<file path="config.mk">
export PLATFORM = ihp-sg13g2
export DESIGN_NAME = serial_adder
export DESIGN_NICKNAME = d
export VERILOG_FILES = /design/src/rtl/serial_adder.sv
export SDC_FILE = /design/constraint.sdc
export NUM_CORES = 1
export LEC_CHECK = 0
export ABC_AREA = 1
export BUFFER_PORTS_ARGS = -buffer_cell sg13g2_buf_2
export CAP_MARGIN = 10
export CORE_MARGIN = 24
export CORE_UTILIZATION = 45
export DETAILED_ROUTE_END_ITERATION = 12
export PLACE_DENSITY = 0.78
export REMOVE_ABC_BUFFERS = 1
export SYNTH_ARGS = -nofsm -noshare
export SYNTH_HDL_FRONTEND = slang
export SYNTH_SLANG_ARGS = --single-unit
</file>
<file path="constraint.sdc">
create_clock -name clk -period 1 [get_ports clk]
set_input_delay 0.05 -clock clk [delete_from_list [all_inputs] [get_ports clk]]
set_output_delay 0.05 -clock clk [all_outputs]
set_load 0.005 [all_outputs]
</file>
<file path="src/rtl/serial_adder.sv">
// rtl/serial_adder.sv - bit-serial adder sequencing one full_adder cell, LSB first
module full_adder (
    input  logic a,
    input  logic b,
    input  logic cin,
    output logic sum,
    output logic carry
);
    assign sum   = a ^ b ^ cin;
    assign carry = (a & b) | (cin & (a ^ b));
endmodule

module serial_adder #(
    parameter int WIDTH = 8
) (
    input  logic             clk,
    input  logic             rst_n,
    input  logic             in_valid,
    output logic             in_ready,
    input  logic [WIDTH-1:0] a,
    input  logic [WIDTH-1:0] b,
    input  logic             cin,
    output logic             out_valid,
    input  logic             out_ready,
    output logic [WIDTH-1:0] sum,
    output logic             cout,
    output logic             busy
);
    localparam int CW = (WIDTH > 1) ? $clog2(WIDTH) : 1;

    typedef enum logic [1:0] {IDLE, RUN, DONE} state_t;

    state_t           state_q;
    logic [WIDTH-1:0] a_sh_q;
    logic [WIDTH-1:0] b_sh_q;
    logic [WIDTH-1:0] s_sh_q;
    logic [WIDTH-1:0] s_sh_d;
    logic [WIDTH-1:0] fa_msb;
    logic [WIDTH-1:0] sum_q;
    logic             carry_q;
    logic             cout_q;
    logic [CW-1:0]    cnt_q;
    logic             fa_sum;
    logic             fa_carry;

    full_adder u_fa (
        .a     (a_sh_q[0]),
        .b     (b_sh_q[0]),
        .cin   (carry_q),
        .sum   (fa_sum),
        .carry (fa_carry)
    );

    // New sum bit enters at the MSB; after WIDTH shifts bit 0 holds the LSB.
    always_comb begin
        fa_msb            = '0;
        fa_msb[WIDTH-1]   = fa_sum;
        s_sh_d            = (s_sh_q >> 1) | fa_msb;
    end

    always_ff @(posedge clk or negedge rst_n) begin
        if (!rst_n) begin
            state_q <= IDLE;
            a_sh_q  <= '0;
            b_sh_q  <= '0;
            s_sh_q  <= '0;
            carry_q <= 1'b0;
            cnt_q   <= '0;
            sum_q   <= '0;
            cout_q  <= 1'b0;
        end else begin
            case (state_q)
                IDLE: begin
                    if (in_valid) begin
                        a_sh_q  <= a;
                        b_sh_q  <= b;
                        s_sh_q  <= '0;
                        carry_q <= cin;
                        cnt_q   <= '0;
                        state_q <= RUN;
                    end
                end
                RUN: begin
                    a_sh_q  <= a_sh_q >> 1;
                    b_sh_q  <= b_sh_q >> 1;
                    s_sh_q  <= s_sh_d;
                    carry_q <= fa_carry;
                    cnt_q   <= cnt_q + 1'b1;
                    if (cnt_q == CW'(WIDTH - 1)) begin
                        sum_q   <= s_sh_d;
                        cout_q  <= fa_carry;
                        state_q <= DONE;
                    end
                end
                DONE: begin
                    if (out_ready) begin
                        state_q <= IDLE;
                    end
                end
                default: state_q <= IDLE;
            endcase
        end
    end

    assign in_ready  = (state_q == IDLE);
    assign busy      = (state_q == RUN);
    assign out_valid = (state_q == DONE);
    assign sum       = sum_q;
    assign cout      = cout_q;
endmodule

</file>
* Word-level counts from Yosys, hierarchy flattened *
Index checks and enable logic that the tools add are counted.

word-level totals
  flip-flop bits (word level) = 39
  input bits = 21

cells by class
  add/subtract/negate cells = 1
  equal/unequal tests = 6
  mux-type cells = 14
  bitwise gates (word level) = 6
  reduce and logical (&&, ||, !) cells = 5

operators with widths
  operator             number
  $pmux 8 s2           3
  $mux 8               3
  $or 7x8->8           1
  $mux 2               3
  $pmux 2 s3           1
  $pmux 3 s2           1
  $ne 2x1->1 const B   2
  $reduce_and 2->1     2
  $add 3x1->3 const B  1
  $eq 3x3->1 const B   1
  $mux 3               1
  $reduce_and 3->1     1
  $and 1x1->1          2
  $eq 2x1->1 const B   1
  $eq 2x2->1 const B   1
  $logic_not 2->1      1
  $ne 2x2->1 const B   1
  $pmux 1 s2           1
  $reduce_bool 2->1    1
  $xor 1x1->1          2
  $mux 1               1
  $or 1x1->1           1

* Longest topological paths before layout *
Gate-level depths: netlist of the first run.

  depth in word-level cells = 4
  mapped depth = 8
  gate-level depth less buffers = 7

* Modules after synthesis *
Synthesis of the first run repeated with hierarchy kept, for this count alone.

second synthesis, totals
  cell total of the unflattened synthesis = 229
  area, all modules = 3461.9 µm²

modules (own cells, without submodules)
  module        times used  cells each  area each (µm²)
  serial_adder  1           218         3373.0
  full_adder    1           11          88.9

* Worst setup path before layout of the first run *
Ideal clock, no wire load.

  path type = reg-to-reg
  start point = reg state_q[1]
  end point = reg sum_q[1] (netlist: sum[1])
  setup time = 0.126 ns
  arrival time = 0.707 ns
  required time = 0.874 ns
  setup slack = 0.167 ns
  cell stages (with the launch flop) = 7
  path buffers = 1
  period minus slack after synthesis = 0.833 ns
  cells stage by stage = dfrbpq_1 > inv_4 > nand2_2 > nor3_2 > inv_4 > buf_8 > o21ai_1

on the way
  longest elaborated chain between the ends = 2

RTL lines
  element                     line  source
  from (decl)                 33    state_t state_q;
  from (signal assigned)      63    state_q <= IDLE;
  from (signal assigned)      80    state_q <= RUN;
  from (signal assigned)      92    state_q <= DONE;
  $eq 2x1->1                  72    case (state_q)
  $reduce_and 2->1 (no line)  n/a
  to (signal assigned)        90    sum_q <= s_sh_d;
  to (decl)                   39    logic [WIDTH-1:0] sum_q;

Every way passes these cells.
A chain may end at the register's enable or synchronous reset.

* Worst setup path after layout of the first run *
  start point = reg state_q[1]
  end point = out busy

on the way
  longest elaborated chain between the ends = 1

RTL lines
  element     line  source
  $eq 2x1->1  106   assign busy = (state_q == RUN);
  to (decl)   27    output logic busy

Every way passes these cells.

==> impl_metrics.toml, run 1 <==
[logic_synthesis]
yosys-top-cells-area = "dfrbpq_1 60%, nand2_1 9.8%, o21ai_1 9.1%"
yosysMostFrequentCell = "nand2_1"
synth_warnings = 1
syn_area_per_cell_sq_um = 16.59
syn_area_sq_um = 3103
synth_top_area_cell = "dfrbpq_1"
synth_commonest_cells = "42 x nand2_1, 38 x dfrbpq_1, 31 x o21ai_1, 28 x inv_1, 15 x a22oi_1"
synth_top_cell_area_share = 0.6001
synth-main-ff-cell = "dfrbpq_1"
ys_seq_elements = 38
yosysSeqAreaShare = 0.6001
synth_cells = 187
yosysUniqueCellTypes = 16

[floorplan]
die_y_um = 131.0
n_tap_cell = 0
rows = 21
coreArea_sq_um = 6554
initial_core_util = 0.4734
dieArea_sq_um = 17170
die_x_um = 131.0
ioPinCount = 33

[setup_path]
end_kind = "primary output"
startpoint_type = "register"
crit_required_ps = 950
path_max_fanout = 6
crit_arrival_ps = 890
path_class = "reg -> out"
r2r_slack_ps = 100
rr_worst_depth = 7

[cells_and_area]
diodes = 0
finalNonFillerCells = 250
fin_area_sq_um = 3678
drive_above_1_share = 0.2280
area_delta_synth_final_pct = 18.54
fin_nets = 271

[grt]
grt_pass1_vias = 1454
grt_pass1_wl_mm = 8.726
grt_overflow_total = 0
antenna_found_initial = 0
grt_max_degree = 9
grt.total_usage = 0.04544

[clock_tree]
htreeDepth = 3
tritoncts = "built"
numCtsBuffers = 9
clk_pin_slew_worst_paths_ps = 40
cts_root_buf = "buf_4"
worstSkewPairLatency_ps = 220
clockBufferDepth = 2
clock_sinks = 38

[detailed_routing]
ant_nets = 0
drtIter0Drc = 86
routed_wl_mm = 5.463
wl_per_cell_um = 21.85
vias_per_cell = 5.460
drcViolationCount = 0
drt-pass1-iter-count = 4
dr_total_vias = 1365

[timing]
finalSetupViolCount = 0
hold_slack_ps = 24.78
slew_headroom = 0.9085
period_needed_ps = 939.8
hold_violations = 0
fin_worst_skew_ps = 3.867
maxSlewViolCount = 0
worst_pin_slew_ps = 229.4
fmax_mhz = 1064
fanout_violations = 0
fin_crit_sh = 0.9398

[run_status]
outcome = "complete, no violations"

[power]
power_density_nw_per_um2 = 1517
vdd_drop_max_mv = 8.645
leakagePower_nw = 199.4

[min_path]
min_path_type = "in -> reg"
min_path_cells = 3

[place]
port_buffers = 32
hpwl_mm = 4.297
placed_area_sq_um = 3458
gp_congestion = 0.4812
dp_cells = 234

[flow_run]
cap_violations = 0
[layout make-up]
| cell class | count | area, sq um |
|---|---|---|
| multi-input cells | 110 | 948.9 |
| flip-flops and latches | 38 | 1862 |
| fillers | 372 | 2876 |
| clock buffers | 9 | 130.6 |
| clock inverters | 2 | 10.89 |
| repair buffers | 59 | 537.1 |
| inverters | 32 | 188.7 |
[worst max-delay path, stage by stage, from the launching register on]
cell	delay, ps
dfrbpq_1	200
inv_4	40
nand2_2	90
buf_8	110
inv_2	40
buf_4	110
buf_2	90
[placed cells by master (no fill, tap or decap), drive strengths merged]
cell / count
inv: 34
dfrbpq: 38
dlygate4sd3: 2
nor2: 8
buf: 66
nand2b: 2
nand3: 3
a22oi: 15
a21oi: 4
o21ai: 31
nor3: 1
nand2: 46
[where the power goes]
group	switching (mW)	internal (mW)	total (mW)
clock	0.323	0.335	0.658
sequential	0.221	3.05	3.27
combinational	0.954	0.694	1.65
total	1.50	4.08	5.58
[logic make-up (layout without fill, tap and decap cells)]
group                  Yosys count  after routing  share of synthesized area
buffers and inverters           39            102                    0.09417
AO/OA/AOI/OAI                   50             50                     0.1548
AND/OR/NAND/NOR                 60             60                     0.1509
flip-flops                      38             38                     0.6001
[sequential cells by signal, summed over array words and instances (netlist names)]
register	flops
carry_q	1
sum	8
b_sh_q	8
s_sh_q	7
cnt_q	3
state_q	2
a_sh_q	8
cout	1
[stage by stage]
stage	util	worst slack (ps)	power (mW)	setup TNS [ps]
2_1_floorplan	-	26.53	4.189	0
4_1_cts	0.5568	4.451	5.572	0
3_3_place_gp	0.5277	113.5	4.791	0
6_report	0.5612	60.24	5.578	0
5_1_grt	0.5612	-0.03575	5.936	-0.03575
3_5_place_dp	0.5277	70.94	4.861	0
[path summary, 6_finish.rpt]
kind                                  from          to
worst max-delay path            state_q[1]        busy
worst min-delay path             out_ready  state_q[1]
worst max register to register  state_q[1]    cnt_q[2]
worst min register to register   s_sh_q[4]   s_sh_q[3]
max in group asynchronous            rst_n   b_sh_q[6]
min in group asynchronous            rst_n   s_sh_q[3]
[per-layer routing]
layer / up-vias / share of wire / global-route usage / wire length (um)
Metal3: 12 / 0.41 / 0.06653 / 2240
Metal2: 593 / 0.58 / 0.1205 / 3147
Metal4: 0 / 0.014 / 0.001327 / 75
Metal1: 760 / - / - / -
Metal5: - / 0 / 0 / 0
[repair_timing]
action / 4_1_cts / 5_1_grt
setup buffers: 0 / 3
endpoints found under the hold margin: 2 / 0
setup endpoints to repair: 1 / 5
hold buffers: 2 / 0
gates resized for setup: 2 / 2
Power figures use the tool's default switching activity.
==> run 2: changes to the inputs <==
- PLACE_DENSITY: 0.78 -> 0.77
- SYNTH_HIERARCHICAL: not set -> 1
- clock period: 1 -> 1.1 ns (I/O delays scaled with it)
==> impl_metrics.toml, run 2 <==
[run_status]
outcome = "complete, no violations"

[logic_synthesis]
synth_warnings = 4
synth-main-ff-cell = "dfrbpq_1"
yosysUniqueCellTypes = 18
ys_seq_elements = 38
yosys-top-cells-area = "dfrbpq_1 54%, nand2_1 23%, nand3_1 6.8%"
yosysSeqAreaShare = 0.5377
synth_cells = 229
synth_top_area_cell = "dfrbpq_1"
synth_commonest_cells = "112 x nand2_1, 38 x dfrbpq_1, 26 x nand3_1, 13 x o21ai_1, 12 x inv_1"
yosysMostFrequentCell = "nand2_1"
syn_area_sq_um = 3462
syn_area_per_cell_sq_um = 15.12
synth_top_cell_area_share = 0.5377

[floorplan]
dieArea_sq_um = 18420
n_tap_cell = 0
ioPinCount = 33
initial_core_util = 0.4765
rows = 22
die_y_um = 135.7
die_x_um = 135.7
coreArea_sq_um = 7265

[detailed_routing]
drcViolationCount = 0
wl_metal4_um = 78
drt-pass1-iter-count = 4
wl_metal3_mm = 2.463
vias_per_cell = 5.210
ant_nets = 0
drtIter0Drc = 74
wl_per_cell_um = 20.09
metal2_length_mm = 3.204
dr_total_vias = 1490
routed_wl_mm = 5.745

[setup_path]
slowest_stage = "dfrbpq_1"
startpoint_type = "register"
cp_num_buf_inv = 2
rr_worst_depth = 5
slowest_delay_ps = 250
crit_chain = "o21ai_1 > buf_1 > buf_1 > nand2_1 > o21ai_1"
cp.depth = 5
end_kind = "register"
path_max_fanout = 8
crit_arrival_ps = 1080
crit_family = "buffers and inverters"
path_class = "reg -> reg"
crit_required_ps = 1190

[cells_and_area]
area_delta_synth_final_pct = 13.26
drive_above_1_share = 0.1958
diodes = 0
fin_util = 0.5397
final_common_cell = "nand2_1"
fin_nets = 307
multi_input_area_sq_um = 1292
fin_area_sq_um = 3921
seqCellArea_sq_um = 1862
layout_common_cells = "112 x nand2_1, 38 x dfrbpq_1, 35 x buf_2, 26 x nand3_1, 18 x buf_1"
fillerInstances = 433

[clock_tree]
clock_sinks = 38
clk_pin_slew_worst_paths_ps = 40
htreeDepth = 3
numCtsBuffers = 9
cts_root_buf = "buf_4"
post_cts_resized = 0
clockBufferDepth = 2
worstSkewPairLatency_ps = 220
tritoncts = "built"

[power]
vdd_drop_max_mv = 13.67
power_density_nw_per_um2 = 1270
leakagePower_nw = 223.4

[timing]
finalSetupViolCount = 0
fmax_mhz = 1010
hold_violations = 0
rsz0062_at_grt = "no"
fanout_violations = 0
worst_pin_slew_ps = 170.5
fin_crit_sh = 0.8998
fin_worst_skew_ps = 3.405
maxSlewViolCount = 0
slew_headroom = 0.9320
period_needed_ps = 989.8
finalSetupTns_ps = 0

[place]
gp_congestion = 0.4766
port_buffers = 32
hpwl_mm = 4.586
placed_area_sq_um = 3749

[grt]
grt_overflow_total = 0
grt_pass1_wl_mm = 9.252
antenna_found_initial = 0
grt_max_degree = 9
grt.total_usage = 0.04554
grt_pass1_vias = 1547

[min_path]
min_path_type = "in -> reg"
min_path_cells = 3

[flow_run]
cap_violations = 0
run 2: layout make-up:
class                      instances  share of cell area
clock buffer                       9             0.03332
multi-input combinational        164              0.3295
clock inverter                     2            0.002776
inverter                          16             0.02776
timing repair buffer              57              0.1319
sequential                        38              0.4748
run 2: kinds of logic after synthesis:
| kind of cell | synth area share |
|---|---|
| xor+xnor | 0.004193 |
| buf+inv | 0.08910 |
| flops | 0.5377 |
| compound gates | 0.03669 |
| simple gates | 0.3323 |
run 2: timing repair:
item | 4_1_cts | 5_1_grt
endpoints found under the hold margin | 0 | 1
setup buffers | 0 | 2
endpoints found under the setup margin | 0 | 1
hold buffers | 0 | 1
run 2: worst register-to-register path: cells and delay by family, from the launching register on:
family / cells / stage delay [ps]
buffers and inverters: 2 / 290
AOI/OAI and AO/OA: 2 / 230
and+or+nand+nor: 1 / 80
DFF: 1 / 250
run 2: through the flow:
step                      total power [mW]  cells  hold slack (ps)  setup slack [ps]
final                                4.978    286            9.134             110.2
after global routing                 5.346    286            3.820             30.15
after CTS                            5.012    283           0.4379             70.09
after detailed placement             4.406    272            248.8             77.62
after global placement               4.358    272            233.9             160.9
after floorplan                      3.802    218            152.0            -333.7
run 2: final timing paths:
path,startpoint,end,slack (ps)
setup / recovery,state_q[0],a_sh_q[7],110
hold / removal,b[7],b_sh_q[7],9
setup reg to reg,state_q[0],a_sh_q[7],110
hold reg to reg,sum[5],sum[5],290
max in group asynchronous,rst_n,b_sh_q[6],660
min in group asynchronous,rst_n,a_sh_q[1],70
run 2: routing by layer:
layer   track usage  vias up  part of all wire
Metal1            -      855                 -
Metal2       0.1155      613              0.56
Metal3      0.07167       22              0.43
Metal4            0        0             0.014
Metal5            0        -                 0
run 2: report_power, final:
| group | switching [mW] | internal, mW | total, mW |
|---|---|---|---|
| registers | 0.224 | 2.69 | 2.92 |
| logic | 0.849 | 0.614 | 1.46 |
| clock network | 0.295 | 0.305 | 0.600 |
==> run 3: changes to the inputs <==
- CORE_UTILIZATION: 45 -> 40
- PLACE_DENSITY: 0.77 -> 0.6
==> impl_metrics.toml, run 3 (same netlist as run 2, synthesis figures left out) <==
[setup_path]
reg2reg_to = "s_sh_q[5]"
setup.worst_path.start = "state_q[1]"
end_kind = "register"
startpoint_type = "register"
slowest_stage = "dfrbpq_1"
rr_worst_depth = 6
crit_required_ps = 1190
endpoint = "s_sh_q[5]"
path_class = "reg -> reg"
cp_common_cell = "o21ai_1"
slowest_delay_ps = 220
crit_chain = "inv_2 > o21ai_1 > buf_8 > buf_1 > nand2_1 > o21ai_1"
rr_startpoint = "state_q[1]"
r2r_slack_ps = 130
path_max_fanout = 8
crit_arrival_ps = 1060

[cells_and_area]
fin_util = 0.4873
area_delta_synth_final_pct = 13.36
fillerInstances = 483
seqCellArea_sq_um = 1862
layout_common_cells = "112 x nand2_1, 38 x dfrbpq_1, 36 x buf_2, 26 x nand3_1, 19 x buf_1"
fin_nets = 308
diodes = 0
final_common_cell = "nand2_1"
multi_input_area_sq_um = 1292
drive_above_1_share = 0.1916

[clock_tree]
htreeDepth = 3
numCtsBuffers = 9
clockBufferDepth = 2
postCtsSetupBuffers = 0
clk_pin_slew_worst_paths_ps = 40
cts_root_buf = "buf_4"
tritoncts = "built"
clock_sinks = 38
worstSkewPairLatency_ps = 220

[timing]
hold_slack_ps = 44.26
fanout_violations = 0
fin_crit_sh = 0.8840
finalSetupViolCount = 0
fmax_mhz = 1028
worst_pin_slew_ps = 217.0
slew_headroom = 0.9135
period_needed_ps = 972.4
maxSlewViolCount = 0
fin_worst_skew_ps = 5.435
hold_violations = 0
rsz0062_at_grt = "no"
setup_slack_ps = 127.6

[detailed_routing]
wl_metal3_mm = 2.758
top_layer_used = "Metal4"
vias_per_cell = 5.317
routed_wl_mm = 5.935
ant_nets = 0
wl_metal4_um = 63
metal2_length_mm = 3.114
wl_per_cell_um = 20.68
dr_total_vias = 1526
drcViolationCount = 0
drt-pass1-iter-count = 4
drtIter0Drc = 62

[power]
vdd_drop_max_mv = 10.44
leakagePower_nw = 275.2
seq_power_share = 0.586
switching_power_mw = 1.359
swShare = 0.2744
intPower_mw = 3.593
comb_power_share = 0.293
power_frac_clock = 0.122
power_density_nw_per_um2 = 1262

[floorplan]
ioPinCount = 33
die_x_um = 141.0
coreArea_sq_um = 8054
n_tap_cell = 0
die_y_um = 141.0
dieArea_sq_um = 19890
initial_core_util = 0.4298
rows = 23

[grt]
antenna_found_initial = 0
grt_pass1_wl_mm = 9.532
grt_overflow_total = 0
grt_max_degree = 9
grt_pass1_vias = 1614
grt.total_usage = 0.04343

[place]
dp_worst_setup_slack_ps = 138.8
gp_congestion = 0.4868
hpwl_mm = 4.660
port_buffers = 32

[min_path]
min_path_type = "in -> reg"

[flow_run]
cap_violations = 0

[run_status]
outcome = "complete, no violations"
==> run 3: changes by cell type in the layout (fill, tap and decap cells not counted), sizes merged <==
cell         change
dlygate4sd3      +1
==> run 3: worst min path at each step <==
stage / from / to / slack, ps / cells after the start
floorplan: rst_n / a_sh_q[0] / 150 / 0
CTS: out_ready / state_q[1] / 40 / 3
global route: out_ready / state_q[1] / 30 / 3
detailed placement: b[7] / b_sh_q[7] / 230 / 3
global placement: a[7] / a_sh_q[7] / 230 / 3
finish: out_ready / state_q[1] / 40 / 3
==> run 3: stage by stage <==
stage / cells / setup TNS [ps] / area (sq um) / total power [mW]
2_1_floorplan: 218 / -8650 / 3262 / 3.802
3_3_place_gp: 274 / 0 / 3749 / 4.361
3_5_place_dp: 274 / 0 / 3749 / 4.390
4_1_cts: 287 / 0 / 3923 / 5.001
5_1_grt: 287 / 0 / 3925 / 5.317
6_report: 287 / 0 / 3925 / 4.952
==> run 3: final cells by class <==
cell class,instances,share of cell area
sequential,38,0.4743
multi-input combinational,164,0.3292
clock inverter,2,0.002774
timing repair buffer,58,0.1327
inverter,16,0.02774
clock buffer,9,0.03329
==> run 3: routing by layer <==
layer / vias to the layer above / GRT usage
Metal1: 862 / -
Metal2: 649 / 0.1031
Metal3: 15 / 0.07376
Metal4: 0 / 0
Metal5: - / 0
==> run 3: power groups by stage <==
stage	Clock, mW	Combinational [mW]	Sequential [mW]
2_1_floorplan	0	0.893	2.91
3_3_place_gp	0	1.44	2.92
3_5_place_dp	0	1.46	2.93
4_1_cts	0.618	1.48	2.91
5_1_grt	0.674	1.69	2.95
6_report	0.602	1.45	2.90
==> run 3: timing repair <==
| action | in CTS | in global routing |
|---|---|---|
| hold buffers | 2 | 0 |
| endpoints found under the setup margin | 0 | 1 |
| gates resized for setup | 0 | 1 |
| hold endpoints to repair | 2 | 0 |
==> run 3: worst max-delay path, delay by kind of cell, from the launching register on <==
| kind | cells | cell delay [ps] |
|---|---|---|
| DFF | 1 | 220 |
| buffers and inverters | 3 | 400 |
| and+or+nand+nor | 1 | 80 |
| AOI/OAI and AO/OA | 2 | 150 |
